## src/rtl/ram_bridge_pkg.sv

```systemverilog
// ram_bridge_pkg: shared definitions for the rvcpu-to-RAMHelper bridge.
// Holds the access size encodings, the bridge FSM state type and the
// default address map (RAM base equals the core's reset PC).
package ram_bridge_pkg;

  localparam logic [63:0] PC_START      = 64'h8000_0000;
  localparam logic [63:0] BASE_ADDR_DEF = PC_START;
  localparam logic [63:0] UART_ADDR_DEF = 64'h1000_0000;

  // Access size encodings as carried on req_size_i; 4..7 are illegal.
  localparam logic [2:0] SIZE_B = 3'd0;
  localparam logic [2:0] SIZE_H = 3'd1;
  localparam logic [2:0] SIZE_W = 3'd2;
  localparam logic [2:0] SIZE_D = 3'd3;

  typedef enum logic [1:0] {
    ST_IDLE   = 2'd0,
    ST_ACCESS = 2'd1,
    ST_RESP   = 2'd2
  } state_t;

  // Number of bytes touched by a legal size code.
  function automatic logic [3:0] size_nbytes(input logic [1:0] size);
    return 4'd1 << size;
  endfunction

endpackage

```

## src/rtl/ram_lane_align.sv

```systemverilog
// ram_lane_align: byte-lane steering between a right-aligned core access
// and a 64-bit RAM word. Purely combinational: builds the 64-bit write
// mask, shifts write data into its lanes and extracts/zero-extends read
// data. Only the legal size codes (0..3) are presented here.
module ram_lane_align
  import ram_bridge_pkg::*;
(
  input  logic [2:0]  i_off,
  input  logic [1:0]  i_size,
  input  logic [63:0] i_wdata,
  input  logic [63:0] i_rdata,
  output logic [63:0] o_wmask,
  output logic [63:0] o_wdata,
  output logic [63:0] o_rdata
);

  logic [7:0]  w_lanes;
  logic [63:0] w_keep;
  logic [7:0]  w_bmask;
  logic [5:0]  w_shift;

  assign w_shift = {i_off, 3'b000};

  // Per-size byte-lane pattern (before offset) and read-data keep mask.
  always_comb begin
    // NOTE: defaults first so every path assigns every output; no latch.
    w_lanes = 8'h01;
    w_keep  = 64'h0000_0000_0000_00FF;
    case ({1'b0, i_size})
      SIZE_B: begin
        w_lanes = 8'h01;
        w_keep  = 64'h0000_0000_0000_00FF;
      end
      SIZE_H: begin
        w_lanes = 8'h03;
        w_keep  = 64'h0000_0000_0000_FFFF;
      end
      SIZE_W: begin
        w_lanes = 8'h0F;
        w_keep  = 64'h0000_0000_FFFF_FFFF;
      end
      SIZE_D: begin
        w_lanes = 8'hFF;
        w_keep  = 64'hFFFF_FFFF_FFFF_FFFF;
      end
      default: ;
    endcase
  end

  assign w_bmask = w_lanes << i_off;

  for (genvar g = 0; g < 8; g++) begin : g_lane
    assign o_wmask[g*8 +: 8] = {8{w_bmask[g]}};
  end

  assign o_wdata = i_wdata << w_shift;
  assign o_rdata = (i_rdata >> w_shift) & w_keep;

endmodule

```

## src/rtl/ram_bridge.sv

```systemverilog
// ram_bridge: single-outstanding bridge from the rvcpu ram_rw request port
// to the RAMHelper simulation memory. Each request is latched in IDLE,
// performs one RAM access cycle (ACCESS) and returns a one-cycle ready
// pulse (RESP). Illegal size, dword-crossing and out-of-window accesses
// complete with resp_err_o and never touch the RAM.
// Optional build macro RAM_BRIDGE_UART_EN: byte writes to UART_ADDR are
// diverted to the uart_out_* strobe, reads of UART_ADDR return 0.
module ram_bridge
  import ram_bridge_pkg::*;
#(
  parameter logic [63:0] BASE_ADDR = BASE_ADDR_DEF,
  parameter int          IDX_W     = 16,
  parameter logic [63:0] UART_ADDR = UART_ADDR_DEF
) (
  input  logic             clock,
  input  logic             reset,
  input  logic             req_cen_i,
  input  logic             req_wen_i,
  input  logic [63:0]      req_addr_i,
  input  logic [63:0]      req_wdata_i,
  input  logic [2:0]       req_size_i,
  output logic             resp_ready_o,
  output logic [63:0]      resp_data_o,
  output logic             resp_err_o,
  output logic             ram_en_o,
  output logic             ram_wen_o,
  output logic [IDX_W-1:0] ram_ridx_o,
  output logic [IDX_W-1:0] ram_widx_o,
  output logic [63:0]      ram_wdata_o,
  output logic [63:0]      ram_wmask_o,
  input  logic [63:0]      ram_rdata_i,
  output logic             uart_out_valid_o,
  output logic [7:0]       uart_out_ch_o
);

`ifdef RAM_BRIDGE_UART_EN
  localparam bit UART_EN = 1'b1;
`else
  localparam bit UART_EN = 1'b0;
`endif

  state_t           r_state;
  logic             r_wen;
  logic [63:0]      r_addr;
  logic [63:0]      r_wdata;
  logic [2:0]       r_size;
  logic             r_ram_en;
  logic             r_ram_wen;
  logic [IDX_W-1:0] r_ram_idx;
  logic [63:0]      r_ram_wdata;
  logic [63:0]      r_ram_wmask;
  logic             r_resp_ready;
  logic             r_resp_err;
  logic [63:0]      r_resp_data;

  // In IDLE the decode looks at the incoming request so the RAM outputs can
  // be registered on acceptance; afterwards it looks at the latched request.
  logic [63:0] w_addr;
  logic [63:0] w_wdata;
  logic [2:0]  w_size;
  logic [2:0]  w_off;
  logic [3:0]  w_nbytes;
  logic        w_cross;
  logic        w_below;
  logic [63:0] w_word;
  logic        w_oor;
  logic        w_ram_err;
  logic        w_is_uart;
  logic        w_err;
  logic        w_ram_ok;
  logic [63:0] w_wmask;
  logic [63:0] w_wdata_sh;
  logic [63:0] w_rdata_ext;

  assign w_addr  = (r_state == ST_IDLE) ? req_addr_i  : r_addr;
  assign w_wdata = (r_state == ST_IDLE) ? req_wdata_i : r_wdata;
  assign w_size  = (r_state == ST_IDLE) ? req_size_i  : r_size;

  assign w_off     = w_addr[2:0];
  assign w_nbytes  = size_nbytes(w_size[1:0]);
  assign w_cross   = ({1'b0, w_off} + w_nbytes) > 4'd8;
  assign w_below   = w_addr < BASE_ADDR;
  assign w_word    = (w_addr - BASE_ADDR) >> 3;
  assign w_oor     = (w_word >> IDX_W) != 64'd0;
  assign w_ram_err = w_size[2] | w_cross | w_below | w_oor;

  // The UART register only accepts byte accesses; it never reaches the RAM.
  assign w_is_uart = UART_EN && (w_addr == UART_ADDR);
  assign w_err     = w_is_uart ? (w_size != SIZE_B) : w_ram_err;
  assign w_ram_ok  = !w_is_uart && !w_ram_err;

  ram_lane_align u_align (
    .i_off   (w_off),
    .i_size  (w_size[1:0]),
    .i_wdata (w_wdata),
    .i_rdata (ram_rdata_i),
    .o_wmask (w_wmask),
    .o_wdata (w_wdata_sh),
    .o_rdata (w_rdata_ext)
  );

  // Request FSM: latch in IDLE, one RAM cycle in ACCESS, ready pulse in RESP.
  always_ff @(posedge clock or posedge reset) begin
    if (reset) begin
      r_state      <= ST_IDLE;
      r_wen        <= 1'b0;
      r_addr       <= '0;
      r_wdata      <= '0;
      r_size       <= '0;
      r_ram_en     <= 1'b0;
      r_ram_wen    <= 1'b0;
      r_ram_idx    <= '0;
      r_ram_wdata  <= '0;
      r_ram_wmask  <= '0;
      r_resp_ready <= 1'b0;
      r_resp_err   <= 1'b0;
      r_resp_data  <= '0;
    end else begin
      // NOTE: non-blocking assignments so every register updates from
      // pre-edge values regardless of statement order.
      case (r_state)
        ST_IDLE: begin
          if (req_cen_i) begin
            r_wen   <= req_wen_i;
            r_addr  <= req_addr_i;
            r_wdata <= req_wdata_i;
            r_size  <= req_size_i;
            if (w_ram_ok) begin
              r_ram_en    <= 1'b1;
              r_ram_wen   <= req_wen_i;
              r_ram_idx   <= w_word[IDX_W-1:0];
              r_ram_wdata <= w_wdata_sh;
              r_ram_wmask <= w_wmask;
            end
            r_state <= ST_ACCESS;
          end
        end
        ST_ACCESS: begin
          r_ram_en     <= 1'b0;
          r_ram_wen    <= 1'b0;
          r_resp_ready <= 1'b1;
          r_resp_err   <= w_err;
          if (w_err || (w_is_uart && !r_wen)) begin
            r_resp_data <= '0;
          end else if (!r_wen) begin
            r_resp_data <= w_rdata_ext;
          end
          r_state <= ST_RESP;
        end
        ST_RESP: begin
          r_resp_ready <= 1'b0;
          r_resp_err   <= 1'b0;
          r_state      <= ST_IDLE;
        end
        default: r_state <= ST_IDLE;
      endcase
    end
  end

  assign resp_ready_o = r_resp_ready;
  assign resp_data_o  = r_resp_data;
  assign resp_err_o   = r_resp_err;
  assign ram_en_o     = r_ram_en;
  assign ram_wen_o    = r_ram_wen;
  assign ram_ridx_o   = r_ram_idx;
  assign ram_widx_o   = r_ram_idx;
  assign ram_wdata_o  = r_ram_wdata;
  assign ram_wmask_o  = r_ram_wmask;

`ifdef RAM_BRIDGE_UART_EN
  logic       r_uart_valid;
  logic [7:0] r_uart_ch;

  // UART strobe: raised on acceptance of a byte write to UART_ADDR, so it
  // is high exactly for that request's ACCESS cycle.
  always_ff @(posedge clock or posedge reset) begin
    if (reset) begin
      r_uart_valid <= 1'b0;
      r_uart_ch    <= 8'h00;
    end else if (r_state == ST_IDLE && req_cen_i && w_is_uart &&
                 req_wen_i && req_size_i == SIZE_B) begin
      r_uart_valid <= 1'b1;
      r_uart_ch    <= req_wdata_i[7:0];
    end else if (r_state == ST_ACCESS) begin
      r_uart_valid <= 1'b0;
    end
  end

  assign uart_out_valid_o = r_uart_valid;
  assign uart_out_ch_o    = r_uart_ch;
`else
  assign uart_out_valid_o = 1'b0;
  assign uart_out_ch_o    = 8'h00;
`endif

endmodule

```

## config.mk

```make
export PLATFORM = ihp-sg13g2
export DESIGN_NAME = ram_bridge
export DESIGN_NICKNAME = d
export VERILOG_FILES = /design/src/rtl/ram_bridge_pkg.sv /design/src/rtl/ram_lane_align.sv /design/src/rtl/ram_bridge.sv
export SDC_FILE = /design/constraint.sdc
export NUM_CORES = 1
export LEC_CHECK = 0
export BUFFER_PORTS_ARGS = -buffer_cell sg13g2_buf_2
export CORE_MARGIN = 18
export CORE_UTILIZATION = 55
export CTS_CLUSTER_SIZE = 4
export DETAILED_ROUTE_END_ITERATION = 8
export GPL_ROUTABILITY_DRIVEN = 0
export PLACE_DENSITY = 0.83
export SYNTH_ARGS = -nofsm -noshare
export SYNTH_HDL_FRONTEND = slang
export SYNTH_SLANG_ARGS = --single-unit
```

## constraint.sdc

```tcl
create_clock -name clock -period 6.3 [get_ports clock]
set_input_delay 0.63 -clock clock [delete_from_list [all_inputs] [get_ports clock]]
set_output_delay 0.63 -clock clock [all_outputs]
set_load 0.02 [all_outputs]
```

Word-level counts from Yosys, hierarchy flattened
Cells that the tools add are included.
{ "totals": {"ff_bits": 339, "inputBits": 199, "output_inout_bits": 237, "word_cells": 60} }
{ "op_classes": {"addsub": 2, "magnitude_cmp": 2, "eq_ne": 8, "n_shift": 4, "muxes": 17, "bitwise_logic": 5, "reduce_logical": 9} }
{ "ops": {"columns": ["operator", "n"], "rows": [
  ["64-bit 2-to-1 mux", 4],
  ["64-bit case mux with 4 select lines", 1],
  ["64-bit AND", 1],
  ["64-bit by 32-bit less-than comparator with 1-bit output, second input constant", 1],
  ["64-bit nonzero test", 1],
  ["64-bit by 6-bit left shift with 64-bit output", 1],
  ["64-bit by 6-bit >> shifter with 64-bit output", 1],
  ["64-bit by 32-bit subtractor with 64-bit output, second input constant", 1],
  ["8-bit case mux with 4 select lines", 1],
  ["1-bit case mux with 2 select lines", 4],
  ["8-bit by 3-bit left shift with 8-bit output", 1],
  ["2-bit equality test, second input constant", 3],
  ["3-bit AND reduction", 2],
  ["3-bit by 4-bit adder with 4-bit output", 1],
  ["2-bit by 1-bit equality test with 1-bit output, second input constant", 2],
  ["4-bit greater-than comparator, second input constant", 1],
  ["2-bit zero test", 2],
  ["1-bit 2-to-1 mux", 4],
  ["2-bit inequality test, second input constant", 2],
  ["2-bit case mux with 2 select lines", 1],
  ["2-bit AND reduction", 2],
  ["2-bit nonzero test", 2],
  ["1-bit by 2-bit left shift with 4-bit output, first input constant", 1],
  ["3-bit 2-to-1 mux", 1],
  ["4 further kinds", 6]
]} }

Logic depth before layout (Yosys ltp)
Gate-level depths: netlist of run 1.
{ "depth": {"depth_word": 11, "ltp_mapped": 14, "mapped_depth_nobuf": 7} }

By module
From an unflattened synthesis of run 1, not the netlist that was laid out.
{ "hier_totals": {"cells_unflattened": 1570, "area_unflattened_um2": 33171.7} }
{ "modules_own_cells": {"columns": ["module", "n_inst", "cells_per_inst", "area_each_um2", "seq_area_each_um2"], "rows": [
  ["ram_bridge", 1, 1030, 25739.0, 16166.3],
  ["ram_lane_align", 1, 540, 7432.7, 0.0]
]} }

Least setup slack after synthesis of run 1
Ideal clock, no wire load.
{ "synth_timing": {"path_type": "input-to-reg", "start": "input req_addr_i[29]", "end": "register r_ram_wmask[15], in the netlist ram_wmask_o[15]", "t_arrival_ps": 1791, "t_required_ps": 6180, "path_slack_ps": 4389, "cell_stages": 11, "path_buffers": 5, "path_cell_list": "nor4_1 -> nand4_1 -> a221oi_1 -> buf_2 -> and2_1 -> buf_2 -> nand3_1 -> buf_4 -> buf_16 -> buf_16 -> mux2_1"} }
{ "synth_between": {"elab_chain_len": 6, "elab_cells_between_ends": 8} }
{ "synth_lines": {"columns": ["item", "line", "rtl"], "rows": [
  ["from (decl)", "ram_bridge.sv:19", "input logic [63:0] req_addr_i,"],
  ["64-bit 2-to-1 mux *", "ram_bridge.sv:75", "assign w_addr = (r_state == ST_IDLE) ? req_addr_i : r_addr;"],
  ["64-bit by 32-bit subtractor with 64-bit output or 64-bit by 32-bit less-than comparator with 1-bit output (tied branches)", "ram_bridge.sv:83, ram_bridge.sv:82", null],
  ["64-bit nonzero test or 1-bit bitwise OR (tied branches)", "ram_bridge.sv:84, ram_bridge.sv:85", null],
  ["1-bit bitwise OR *", "ram_bridge.sv:85", "assign w_ram_err = w_size[2] | w_cross | w_below | w_oor;"],
  ["1-bit inverter (no source line) *", null, null],
  ["3-bit AND reduction (no source line) *", null, null],
  ["to (signal assigned)", "ram_bridge.sv:133", "r_ram_wmask <= w_wmask;"],
  ["to (decl)", "ram_bridge.sv:51", "logic [63:0] r_ram_wmask;"]
]} }
Mark *: on every way between the ends. The rest lies on a longest branch, timed or not.
A chain may end at the register's enable or synchronous reset.

Worst setup path in the final report of run 1
{ "layout_timing": {"start": "register r_state[0]", "end": "register r_ram_wdata[22], in the netlist ram_wdata_o[22]"} }
{ "layout_between": {"elab_chain_len": 10, "elab_cells_between_ends": 16} }
{ "layout_lines": {"columns": ["item", "line", "rtl"], "rows": [
  ["from (decl)", "ram_bridge.sv:42", "state_t r_state;"],
  ["from (signal assigned)", "ram_bridge.sv:105", "r_state <= ST_IDLE;"],
  ["from (signal assigned)", "ram_bridge.sv:135", "r_state <= ST_ACCESS;"],
  ["from (signal assigned)", "ram_bridge.sv:148", "r_state <= ST_RESP;"],
  ["2-bit zero test *", null, null],
  ["branches (longest 9 deep; another with 64-bit by 32-bit subtractor with 64-bit output)", null, null],
  ["to (signal assigned)", "ram_bridge.sv:132", "r_ram_wdata <= w_wdata_sh;"],
  ["to (decl)", "ram_bridge.sv:50", "logic [63:0] r_ram_wdata;"]
]} }
Mark *: on every way between the ends.

==> flow_summary.rst, run 1 <==
.. list-table::
   :header-rows: 1

   * - Metric
     - Value
   * - Run status
     - finished with violations
   * - Inserted Diodes
     - 0
   * - Standard cell core area
     - 53,200 µm²
   * - Path type of the worst min-delay path
     - reg -> reg
   * - Flops & latches, synth
     - 274
   * - Count of hold-fix buffers inserted at cts
     - 0
   * - CP startpoint kind
     - flop
   * - Overall Global Routing Usage
     - 0.135
   * - Htree depth
     - 4
   * - Unique masters post-synth
     - 32
   * - Post-CTS Repair Setup Buffers
     - 0
   * - Count of final setup violators
     - 0
   * - Main combinational cell family by area after synthesis
     - multiplexers
   * - Simple-gate share of the synthesized area
     - 0.115
   * - Area share of xor/xnor cells in the synthesized design
     - 0
   * - Cell seen most often among critical-path stages
     - sg13g2_buf_1
   * - Instance area at placement
     - 32,800 µm²
   * - Share of layout cells above drive strength 1
     - 0.251
   * - Cell type contributing the most total cell area after synthesis
     - sg13g2_dfrbpq_1
   * - Clk sink count
     - 274
   * - WS Path Type
     - reg -> reg
   * - Via count
     - 13,900
   * - Violations in the final reports
     - fanout limit
   * - Gr ovfl total
     - 0
   * - Portion of the post-synthesis area used by sequential elements
     - 0.455
   * - Fin Hold WS
     - 0.279 ns
   * - Multiplexer share of the synthesized area
     - 0.274
   * - Later-pin clock latency in the skew report
     - 0.40 ns
   * - Least-Margin Pin Slew
     - 0.604 ns
   * - TritonCTS Buffers
     - 86
   * - Reg2reg path depth
     - 12
   * - Residual DRC count
     - 0
   * - Layout overhead on the synthesized area
     - 26.0%
   * - Largest cells by area after synthesis
     - sg13g2_dfrbpq_1 (46%), sg13g2_mux2_1 (24%), sg13g2_buf_1 (3.8%), sg13g2_mux4_1 (3.6%), sg13g2_o21ai_1 (3.3%)
   * - Wire length on Metal4
     - 4250 µm
   * - Relative slew slack
     - 0.759
   * - CP required
     - 6.57 ns
   * - Instance count along the most critical hold path
     - 2
   * - Worst Path Buf+Inv
     - 5
   * - Placement-stage worst setup slack
     - 2.89 ns
   * - Most used DFF post-synth
     - sg13g2_dfrbpq_1
   * - Min cycle time layout
     - 3.22 ns
   * - Endpoint type of the worst setup path
     - flop
   * - Final critical-path share of the clock period
     - 0.511
   * - Inserted tap cell count
     - 0
   * - Clock tree from TritonCTS
     - built
   * - Height of the die
     - 268 µm
   * - Global-route wire length before repair
     - 111,000 µm
   * - Worst R2R Start
     - r_state[0]
   * - Register clock-pin slew on the reported worst setup and hold paths
     - 0.02 ns
   * - Endpoint arrival time on the critical path
     - 3.49 ns
   * - Critical-path cell list
     - or2_1 > buf_1 > mux2_1 > nor2_1 > a221oi_1 > and2_1 > nand3_1 > buf_1 > buf_1 > buf_1 > buf_1 > mux2_1
   * - Leakage component of the power
     - 1350 nW
   * - First DRT Iteration DRCs
     - 1,074
   * - Number of placement rows
     - 61
   * - Fmax achieved
     - 310 MHz
   * - Cells after synthesis
     - 1,588
   * - Estimated wirelength of the detail-placed design
     - 60,600 µm
   * - Buffers added on ports
     - 426
   * - Final routed wirelength across all metal layers
     - 76,500 µm
   * - Per-instance average area after synthesis
     - 18.6 µm²
   * - Via-to-Cell Ratio
     - 6.64
   * - Number of cells upsized or downsized after cts
     - 0
   * - Number of antenna violations at the first check in global routing
     - 0
   * - Worst Path Max Fanout
     - 8
   * - Average wire per standard cell
     - 36.5 µm
   * - Metal2 wire length
     - 36,500 µm
   * - Starting density of the core
     - 0.554
   * - Clock skew after layout
     - 0.0151 ns
   * - Pins over their fanout limit
     - 1
   * - PwrDens
     - 187 nW/µm²
   * - Unrepaired setup endpoints after global routing
     - false
   * - Destination of the worst hold path
     - r_addr[31]
   * - Gate family responsible for the most delay along the worst path
     - buffers and inverters
   * - Least setup slack across all paths after layout
     - 3.08 ns
   * - Max IR drop VDD
     - 3990 µV
   * - Wire length on Metal3
     - 35,800 µm
   * - Yosys Warn Count
     - 1
   * - Endpoints failing hold
     - 0
   * - Slowest stage cell, crit path
     - sg13g2_nand3_1
   * - Yosys top cell area share
     - 0.455
   * - Post-synthesis instance area
     - 29,500 µm²
   * - Total count of max-transition violations in the final report
     - 0
   * - Compound-gate portion of the synthesized area
     - 0.0795
   * - I/O pins
     - 436
   * - Reg2reg end
     - ram_wdata_o[22]
   * - Post-layout net count
     - 2,286
   * - Finished layout cell area
     - 37,200 µm²
   * - Largest stage delay on the critical path
     - 0.49 ns
   * - Max Buffers Root-to-Sink
     - 3
   * - Maximum number of pins on one net before global-route repair
     - 17
   * - Sum of negative setup slack
     - 0 ns
   * - First-pass iteration count of the detailed router
     - 5
   * - Count of maximum capacitance violations
     - 0
   * - Setup slack, reg-to-reg
     - 3.08 ns
   * - Beginning of the worst hold path
     - r_addr[31]
   * - Master cell of the clock root buffer
     - sg13g2_buf_8
   * - DIE AREA
     - 71,600 µm²
   * - DIE WIDTH
     - 268 µm
   * - Remaining antenna violation count after routing
     - 0
   * - Vias in the first global route
     - 14,000
==> worst max path at each step <==
stage | cells after the start | endpoint | start | slack [ns]
after CTS | 12 | ram_wdata_o[22] | r_state[0] | 3.13
after detailed placement | 11 | ram_wdata_o[22] | req_addr_i[53] | 2.89
after global routing | 12 | ram_wdata_o[38] | r_state[0] | 2.85
after floorplan | 1 | r_addr[0] | reset | 0.84
final | 12 | ram_wdata_o[22] | r_state[0] | 3.08
after global placement | 11 | ram_wdata_o[21] | req_addr_i[53] | 3.06
==> cell families (layout without fill, tap and decap cells) <==
| kind of cell | Yosys count | count (layout) |
|---|---|---|
| muxes | 415 | 415 |
| and+or+nand+nor | 403 | 403 |
| DFF | 274 | 274 |
| buffers and inverters | 250 | 751 |
| AOI/OAI and AO/OA | 245 | 245 |
| other | 1 | 9 |
==> power by group <==
part           switching, W  internal (W)  total [W]
clock              0.000772       0.00221    0.00299
combinational      0.000652      0.000587    0.00124
sequential         0.000102       0.00262    0.00272
==> cell type report <==
class	instances	area (µm²)
Timing Repair Buffer	629	5340
Tie cell	9	65.3
Clock inverter	1	7.26
Inverter	24	131
Sequential cell	274	13400
Clock buffer	97	4380
Multi-Input combinational cell	1063	13800
Fill cell	2255	16100
==> sequential cells by signal, indices dropped and copies added, names as in the netlist <==
| signal | cells |
|---|---|
| ram_wdata_o | 64 |
| resp_err_o | 1 |
| r_size | 3 |
| resp_data_o | 64 |
| ram_wen_o | 1 |
| r_wdata | 64 |
| ram_en_o | 1 |
| r_addr | 48 |
| ram_wmask_o | 8 |
| r_wen | 1 |
| r_state | 2 |
| resp_ready_o | 1 |
| ram_ridx_o | 16 |
==> worst reg2reg max path: stages, from the launching register on <==
cell and delay [ns]:
sg13g2_dfrbpq_1 0.26, sg13g2_or2_1 0.20, sg13g2_buf_1 0.20, sg13g2_mux2_1 0.22
sg13g2_nor2_1 0.09, sg13g2_a221oi_1 0.29, sg13g2_and2_1 0.27, sg13g2_nand3_1 0.49
sg13g2_buf_1 0.27, sg13g2_buf_1 0.21, sg13g2_buf_1 0.21, sg13g2_buf_1 0.21
sg13g2_mux2_1 0.18
==> Yosys cell counts (8+ instances only) <==
library cell	count
sg13g2_a21o_1	12
sg13g2_a21oi_1	91
sg13g2_a22oi_1	29
sg13g2_and2_1	53
sg13g2_buf_1	153
sg13g2_buf_2	43
sg13g2_buf_4	18
sg13g2_buf_8	9
sg13g2_dfrbpq_1	274
sg13g2_inv_1	24
sg13g2_mux2_1	387
sg13g2_mux4_1	28
sg13g2_nand2_1	110
sg13g2_nand2b_1	35
sg13g2_nand3_1	42
sg13g2_nand4_1	17
sg13g2_nor2_1	102
sg13g2_nor2b_1	8
sg13g2_nor4_1	18
sg13g2_o21ai_1	108
==> placed cells by master, fill, tap and decap left out, types with 4 or more instances in the layout <==
| cell | instances |
|---|---|
| sg13g2_a21o_1 | 12 |
| sg13g2_a21oi_1 | 91 |
| sg13g2_a221oi_1 | 5 |
| sg13g2_a22oi_1 | 29 |
| sg13g2_and2_1 | 53 |
| sg13g2_buf_1 | 203 |
| sg13g2_buf_16 | 96 |
| sg13g2_buf_2 | 426 |
| sg13g2_dfrbpq_1 | 274 |
| sg13g2_inv_1 | 24 |
| sg13g2_mux2_1 | 387 |
| sg13g2_mux4_1 | 28 |
| sg13g2_nand2_1 | 110 |
| sg13g2_nand2b_1 | 35 |
| sg13g2_nand3_1 | 42 |
| sg13g2_nand4_1 | 17 |
| sg13g2_nor2_1 | 102 |
| sg13g2_nor2b_1 | 8 |
| sg13g2_nor3_1 | 5 |
| sg13g2_nor4_1 | 18 |
| sg13g2_o21ai_1 | 108 |
| sg13g2_or4_1 | 4 |
| sg13g2_tielo | 9 |
==> stage by stage <==
step | util | cells | total power [W]
2_1_floorplan | - | 1596 | 0.00365
3_3_place_gp | 0.616 | 1999 | 0.00390
3_5_place_dp | 0.616 | 1999 | 0.00393
4_1_cts | 0.698 | 2097 | 0.00692
5_1_grt | 0.698 | 2097 | 0.00713
6_report | 0.698 | 2097 | 0.00695
==> metal layers <==
metal   track usage  part of all wire
Metal2        0.317              0.48
Metal3        0.223              0.47
Metal4      0.00976             0.056
Metal5            0           0.00021
No activity file was read; power rests on OpenSTA's default activity.
==> run 2, diff against run 1 <==
==> constraint.sdc (replaced) <==
create_clock -name clock -period 3.2 [get_ports clock]
set_input_delay 0.32 -clock clock [delete_from_list [all_inputs] [get_ports clock]]
set_output_delay 0.32 -clock clock [all_outputs]
set_load 0.02 [all_outputs]
==> run 2 against run 1 <==
The flow still finishes with violations (fanout limit). Final cell count rose by 0.57%. Via count up 2.3%. Fmax up 27%. Clock-buffer cell count is the same. Sequential power up 97%. Die area did not move. Clock skew fell by 0.0030 ns. Power rose by 97%. Critical path depth fell by 2. Global-route usage up 0.19 points. Wire length rose by 1.4%.
==> flow_summary.rst, run 2 (same netlist as run 1, synthesis figures left out) <==
.. list-table::
   :header-rows: 1

   * - Metric
     - Value
   * - Run status
     - finished with violations
   * - Violations in the final reports
     - fanout limit
   * - Path type of the worst min-delay path
     - in -> reg
   * - Clock skew after layout
     - 0.0121 ns (-0.00299 ns)
   * - Overall Global Routing Usage
     - 0.137 (+0.00189)
   * - Fin Hold WS
     - 0.118 ns (-0.161 ns)
   * - Later-pin clock latency in the skew report
     - 0.40 ns (about the same)
   * - Estimated wirelength of the detail-placed design
     - 61,900 µm (+2.1%)
   * - Maximum number of pins on one net before global-route repair
     - 17 (unchanged)
   * - Via count
     - 14,200 (+2.3%)
   * - Clk sink count
     - 274 (unchanged)
   * - Master cell of the clock root buffer
     - sg13g2_buf_8
   * - Buffers added on ports
     - 426 (unchanged)
   * - Final critical-path share of the clock period
     - 0.796 (+0.284)
   * - First-pass iteration count of the detailed router
     - 5 (unchanged)
   * - Standard cell core area
     - 53,200 µm² (unchanged)
   * - CP required
     - 3.47 ns (-3.10 ns)
   * - Sum of negative setup slack
     - 0 ns (unchanged)
   * - DIE WIDTH
     - 268 µm (unchanged)
   * - Leakage component of the power
     - 1350 nW (-0.69%)
   * - Remaining antenna violation count after routing
     - 0 (unchanged)
   * - Vias in the first global route
     - 14,100 (+0.66%)
   * - Max Buffers Root-to-Sink
     - 3 (unchanged)
   * - Worst R2R Start
     - r_state[0]
   * - I/O pins
     - 436 (unchanged)
   * - Post-CTS Repair Setup Buffers
     - 0 (unchanged)
   * - Total count of max-transition violations in the final report
     - 0 (unchanged)
   * - Pins over their fanout limit
     - 1 (unchanged)
   * - Relative slew slack
     - 0.747 (-0.0123)
   * - Number of placement rows
     - 61 (unchanged)
   * - Count of hold-fix buffers inserted at cts
     - 0 (unchanged)
   * - Commonest non-fill, non-tap cell in the layout
     - sg13g2_buf_2
   * - Endpoints failing hold
     - 0 (unchanged)
   * - Clock tree from TritonCTS
     - built
   * - Commonest cells after routing, fill and taps aside
     - sg13g2_buf_2 (432), sg13g2_mux2_1 (387), sg13g2_dfrbpq_1 (274)
   * - Reg2reg end
     - resp_data_o[33]
   * - Global-route wire length before repair
     - 113,000 µm (+1.2%)
   * - Residual DRC count
     - 0 (unchanged)
   * - Beginning of the worst hold path
     - req_addr_i[11]
   * - Max IR drop VDD
     - 9100 µV (+130%)
   * - Height of the die
     - 268 µm (unchanged)
   * - TritonCTS Buffers
     - 86 (unchanged)
   * - Capture point of the worst path
     - resp_data_o[33]
   * - Layout overhead on the synthesized area
     - 26.4%
   * - Inserted tap cell count
     - 0 (unchanged)
   * - Count of maximum capacitance violations
     - 0 (unchanged)
   * - Least-Margin Pin Slew
     - 0.635 ns (+0.0307 ns)
   * - First DRT Iteration DRCs
     - 1,234 (+15%)
   * - Inserted Diodes
     - 0 (unchanged)
   * - Min cycle time layout
     - 2.55 ns (-0.676 ns)
   * - Via-to-Cell Ratio
     - 6.75 (+1.7%)
   * - Final routed wirelength across all metal layers
     - 77,500 µm (+1.4%)
   * - DIE AREA
     - 71,600 µm² (unchanged)
   * - Count of final setup violators
     - 0 (unchanged)
   * - Unrepaired setup endpoints after global routing
     - false
   * - Register clock-pin slew on the reported worst setup and hold paths
     - 0.02 ns (about the same)
   * - Reg2reg path depth
     - 10 (-2)
   * - Number of cells upsized or downsized after cts
     - 0 (unchanged)
   * - Number of antenna violations at the first check in global routing
     - 0 (unchanged)
   * - CP startpoint kind
     - flop
   * - Tot Pwr
     - 0.0137 W (+97%)
   * - Post-layout net count
     - 2,298 (+0.52%)
   * - Share of layout cells above drive strength 1
     - 0.255 (+0.00379)
   * - Worst Path Max Fanout
     - 8 (unchanged)
   * - Endpoint type of the worst setup path
     - flop
   * - Worst setup path startpoint
     - r_state[0]
   * - WS Path Type
     - reg -> reg
   * - PwrDens
     - 367 nW/µm² (+96%)
   * - Endpoint arrival time on the critical path
     - 2.82 ns (-0.67 ns)
   * - Setup slack, reg-to-reg
     - 0.65 ns (-2.42 ns)
   * - Final Core Density
     - 0.701 (+0.00242)
   * - Fmax achieved
     - 393 MHz (+27%)
   * - Htree depth
     - 4 (unchanged)
   * - Average wire per standard cell
     - 36.8 µm (+0.79%)
   * - Gr ovfl total
     - 0 (unchanged)
   * - Starting density of the core
     - 0.554 (unchanged)
run 2: cell types whose count changed in the layout (fill, tap and decap cells not counted), sizes merged:
cell | before | now
buf | 726 | 738
run 2: power by group:
| group | internal [W] | total, W | switching [W] |
|---|---|---|---|
| Clock | 0.00436 | 0.00588 | 0.00152 |
| Sequential | 0.00515 | 0.00535 | 0.000196 |
| Combinational | 0.00116 | 0.00245 | 0.00129 |
| Total | 0.0107 | 0.0137 | 0.00301 |
run 2: critical path: stages (launching register included):
cell and delay, ns:
sg13g2_dfrbpq_1 0.24, sg13g2_or2_1 0.19, sg13g2_buf_1 0.18, sg13g2_a21oi_1 0.19, sg13g2_a21o_1 0.17, sg13g2_a22oi_1 0.09
sg13g2_or2_1 0.20, sg13g2_a21oi_1 0.47, sg13g2_buf_2 0.26, sg13g2_buf_1 0.23, sg13g2_mux2_1 0.21
run 2: cell type report:
type                            instances  area [µm²]
Clock buffer                           97        4380
Clock inverter                          1        7.26
Fill cell                            2277       15900
Inverter                               24         132
Multi-Input combinational cell       1063       13800
Sequential cell                       274       13400
Tie cell                                9        65.3
Timing Repair Buffer                  641        5460
run 2: stage by stage:
step           area, µm²  setup slack, ns  std cells
6_report           37300            0.654       2109
5_1_grt            37300            0.476       2109
4_1_cts            37300            0.719       2109
3_5_place_dp       32900            0.703       2011
3_3_place_gp       32900            0.771       2011
2_1_floorplan      29600            0.333       1596
run 2: worst min-delay path by stage:
stage | endpoint | depth (start not counted)
CTS | ram_ridx_o[7] | 2
finish | ram_ridx_o[8] | 2
global route | ram_ridx_o[8] | 2
global placement | r_addr[31] | 2
detailed placement | r_addr[31] | 2
floorplan | r_addr[31] | 2
run 2: per-layer routing:
layer | track usage | up-vias | routed length [µm]
Metal3 | 0.225 | 695 | 35900
Metal2 | 0.327 | 6716 | 36600
Metal1 | - | 6806 | -
Metal4 | 0.00593 | 20 | 4940
Metal5 | 0 | - | 141
==> run 3, diff against run 2 <==
==> constraint.sdc (replaced) <==
create_clock -name clock -period 2.5 [get_ports clock]
set_input_delay 0.25 -clock clock [delete_from_list [all_inputs] [get_ports clock]]
set_output_delay 0.25 -clock clock [all_outputs]
set_load 0.02 [all_outputs]
==> run 3 against run 2 <==
The flow still finishes with violations (fanout limit). Via count is 0.13% lower. Utilization is 0.31 points higher. First-iteration DRC count is 7.6% lower. Critical endpoint is now resp_data_o[0]. Die area stayed put. Non-clock buffer count is 16 higher.
==> flow_summary.rst, run 3 (same netlist as run 1, synthesis figures left out) <==
.. list-table::
   :header-rows: 1

   * - Metric
     - Value
   * - Run status
     - finished with violations
   * - Violations in the final reports
     - fanout limit
   * - Buffers added on ports
     - 426 (unchanged)
   * - Standard cell core area
     - 53,200 µm² (unchanged)
   * - Via count
     - 14,200 (-0.13%)
   * - PwrDens
     - 468 nW/µm² (+28%)
   * - Pins over their fanout limit
     - 1 (unchanged)
   * - Post-layout net count
     - 2,314 (+0.70%)
   * - Maximum number of pins on one net before global-route repair
     - 17 (unchanged)
   * - Instance count along the most critical hold path
     - 2 (unchanged)
   * - Number of antenna violations at the first check in global routing
     - 0 (unchanged)
   * - Inserted tap cell count
     - 0 (unchanged)
   * - Inserted Diodes
     - 0 (unchanged)
   * - Vias in the first global route
     - 14,100 (+0.44%)
   * - Estimated wirelength of the detail-placed design
     - 61,100 µm (-1.2%)
   * - Clk sink count
     - 274 (unchanged)
   * - Relative slew slack
     - 0.799 (+0.0523)
   * - Logic depth of the worst path, buffers included
     - 11 (+1)
   * - Unrepaired setup endpoints after global routing
     - false
   * - Path type of the worst min-delay path
     - in -> reg
   * - Gr ovfl total
     - 0 (unchanged)
   * - Fillers
     - 2,255 (-0.97%)
   * - Commonest non-fill, non-tap cell in the layout
     - sg13g2_buf_2
   * - Largest stage delay on the critical path
     - 0.29 ns (-0.18 ns)
   * - Tot Pwr
     - 0.0175 W (+28%)
   * - Placement-stage worst setup slack
     - -0.0457 ns (-0.749 ns)
   * - Clock skew after layout
     - 0.00904 ns (-0.00307 ns)
   * - Final routed wirelength across all metal layers
     - 77,300 µm (-0.34%)
   * - DIE AREA
     - 71,600 µm² (unchanged)
   * - CP required
     - 2.76 ns (-0.71 ns)
   * - Endpoint type of the worst setup path
     - flop
   * - Total count of max-transition violations in the final report
     - 0 (unchanged)
   * - Endpoint arrival time on the critical path
     - 2.59 ns (-0.23 ns)
   * - Reg2reg path depth
     - 11 (+1)
   * - Gate family responsible for the most delay along the worst path
     - buffers and inverters
   * - Min cycle time layout
     - 2.33 ns (-0.220 ns)
   * - DIE WIDTH
     - 268 µm (unchanged)
   * - CP startpoint kind
     - flop
   * - Slowest stage cell, crit path
     - sg13g2_mux2_1
   * - Max IR drop VDD
     - 10,500 µV (+15%)
   * - Share of layout cells above drive strength 1
     - 0.259 (+0.00420)
   * - Number of placement rows
     - 61 (unchanged)
   * - Count of maximum capacitance violations
     - 0 (unchanged)
   * - Worst Path Max Fanout
     - 8 (unchanged)
   * - Wire length on Metal4
     - 4660 µm (-5.6%)
   * - Wire length on Metal3
     - 35,500 µm (-0.90%)
   * - Cell total after placement
     - 2,024 (+0.65%)
   * - Least-Margin Pin Slew
     - 0.504 ns (-0.131 ns)
   * - Overall Global Routing Usage
     - 0.137 (+0.000383)
   * - Layout overhead on the synthesized area
     - 27.0%
   * - Global-route wire length before repair
     - 113,000 µm (+0.24%)
   * - Remaining antenna violation count after routing
     - 0 (unchanged)
   * - Leakage component of the power
     - 1340 nW (-0.55%)
   * - I/O pins
     - 436 (unchanged)
   * - Starting density of the core
     - 0.554 (unchanged)
   * - Least setup slack across all paths after layout
     - 0.174 ns (-0.480 ns)
   * - WS Path Type
     - reg -> reg
   * - First-pass iteration count of the detailed router
     - 5 (unchanged)
   * - Clock tree from TritonCTS
     - built
   * - Count of hold-fix buffers inserted at cts
     - 0 (unchanged)
   * - TritonCTS Buffers
     - 86 (unchanged)
   * - Register clock-pin slew on the reported worst setup and hold paths
     - 0.02 ns (about the same)
   * - Final critical-path share of the clock period
     - 0.931 (+0.135)
   * - Critical-path cell list
     - or2_1 > buf_1 > buf_1 > mux2_1 > buf_2 > buf_1 > mux4_1 > nand2_1 > a21oi_1 > a21oi_1 > a21oi_1
   * - First DRT Iteration DRCs
     - 1,140 (-7.6%)
   * - Endpoints failing hold
     - 0 (unchanged)
   * - Metal2 wire length
     - 37,000 µm (+1.1%)
   * - Htree depth
     - 4 (unchanged)
   * - Master cell of the clock root buffer
     - sg13g2_buf_8
   * - Later-pin clock latency in the skew report
     - 0.40 ns (about the same)
   * - Commonest cells after routing, fill and taps aside
     - sg13g2_buf_2 (444), sg13g2_mux2_1 (387), sg13g2_dfrbpq_1 (274)
   * - Average wire per standard cell
     - 36.4 µm (-1.1%)
   * - Residual DRC count
     - 0 (unchanged)
   * - Worst Path Buf+Inv
     - 4 (+1)
   * - Final Core Density
     - 0.704 (+0.00310)
   * - Height of the die
     - 268 µm (unchanged)
   * - Fmax achieved
     - 430 MHz (+9.4%)
   * - Count of final setup violators
     - 0 (unchanged)
   * - Fin Hold WS
     - 0.0484 ns (-0.0694 ns)
   * - Via-to-Cell Ratio
     - 6.69 (-0.89%)
   * - Final standard cell count with taps included and fillers excluded
     - 2,125 (+0.76%)
   * - Max Buffers Root-to-Sink
     - 3 (unchanged)
-- run 3: final timing paths --
path | startpoint | end | slack, ns
min in group asynchronous | reset | r_addr[1] | 0.21
worst min register to register | resp_data_o[10] | resp_data_o[10] | 0.30
worst min-delay path | req_addr_i[6] | ram_ridx_o[3] | 0.05
worst max-delay path | r_state[0] | resp_data_o[0] | 0.17
max in group asynchronous | reset | ram_wdata_o[60] | 1.56
worst max register to register | r_state[0] | resp_data_o[0] | 0.17
-- run 3: timing repair --
action	in CTS	in global routing
cloned	0	0
setup buffers	3	0
resized for setup	0	1
setup endpoints to repair	44	12
-- run 3: worst reg2reg max path: cells and delay by family, from the launching register on --
kind | cells | stage delay [ns]
compound gates | 3 | 0.26
buf+inv | 4 | 0.81
flops | 1 | 0.25
mux | 2 | 0.58
simple gates | 2 | 0.31
-- run 3: metal layers --
metal,track usage,part of all wire,vias to the layer above
Metal2,0.327,0.48,6769
Metal4,0.00790,0.060,10
Metal3,0.225,0.46,613
Metal5,0,0.00074,-
Metal1,-,-,6826
-- run 3: through the flow --
| step | area, µm² | TNS (ns) |
|---|---|---|
| 2_1_floorplan | 29600 | 0 |
| 3_3_place_gp | 33000 | 0 |
| 3_5_place_dp | 33000 | -0.617 |
| 4_1_cts | 37500 | 0 |
| 5_1_grt | 37500 | 0 |
| 6_report | 37500 | 0 |
-- run 3: power breakdown --
group	switching (W)	internal, W	total [W]
combinational	0.00164	0.00151	0.00315
sequential	0.000251	0.00660	0.00685
clock	0.00195	0.00558	0.00753
total	0.00384	0.0137	0.0175
-- run 3: final cells by class --
cell class	instances	area [µm²]	area share
clock inverter	1	7.26	0.000194
inverter	24	136	0.00363
multi-input combinational	1063	13800	0.369
tie	9	65.3	0.00174
timing repair buffer	657	5620	0.150
sequential	274	13400	0.358
clock buffer	97	4380	0.117
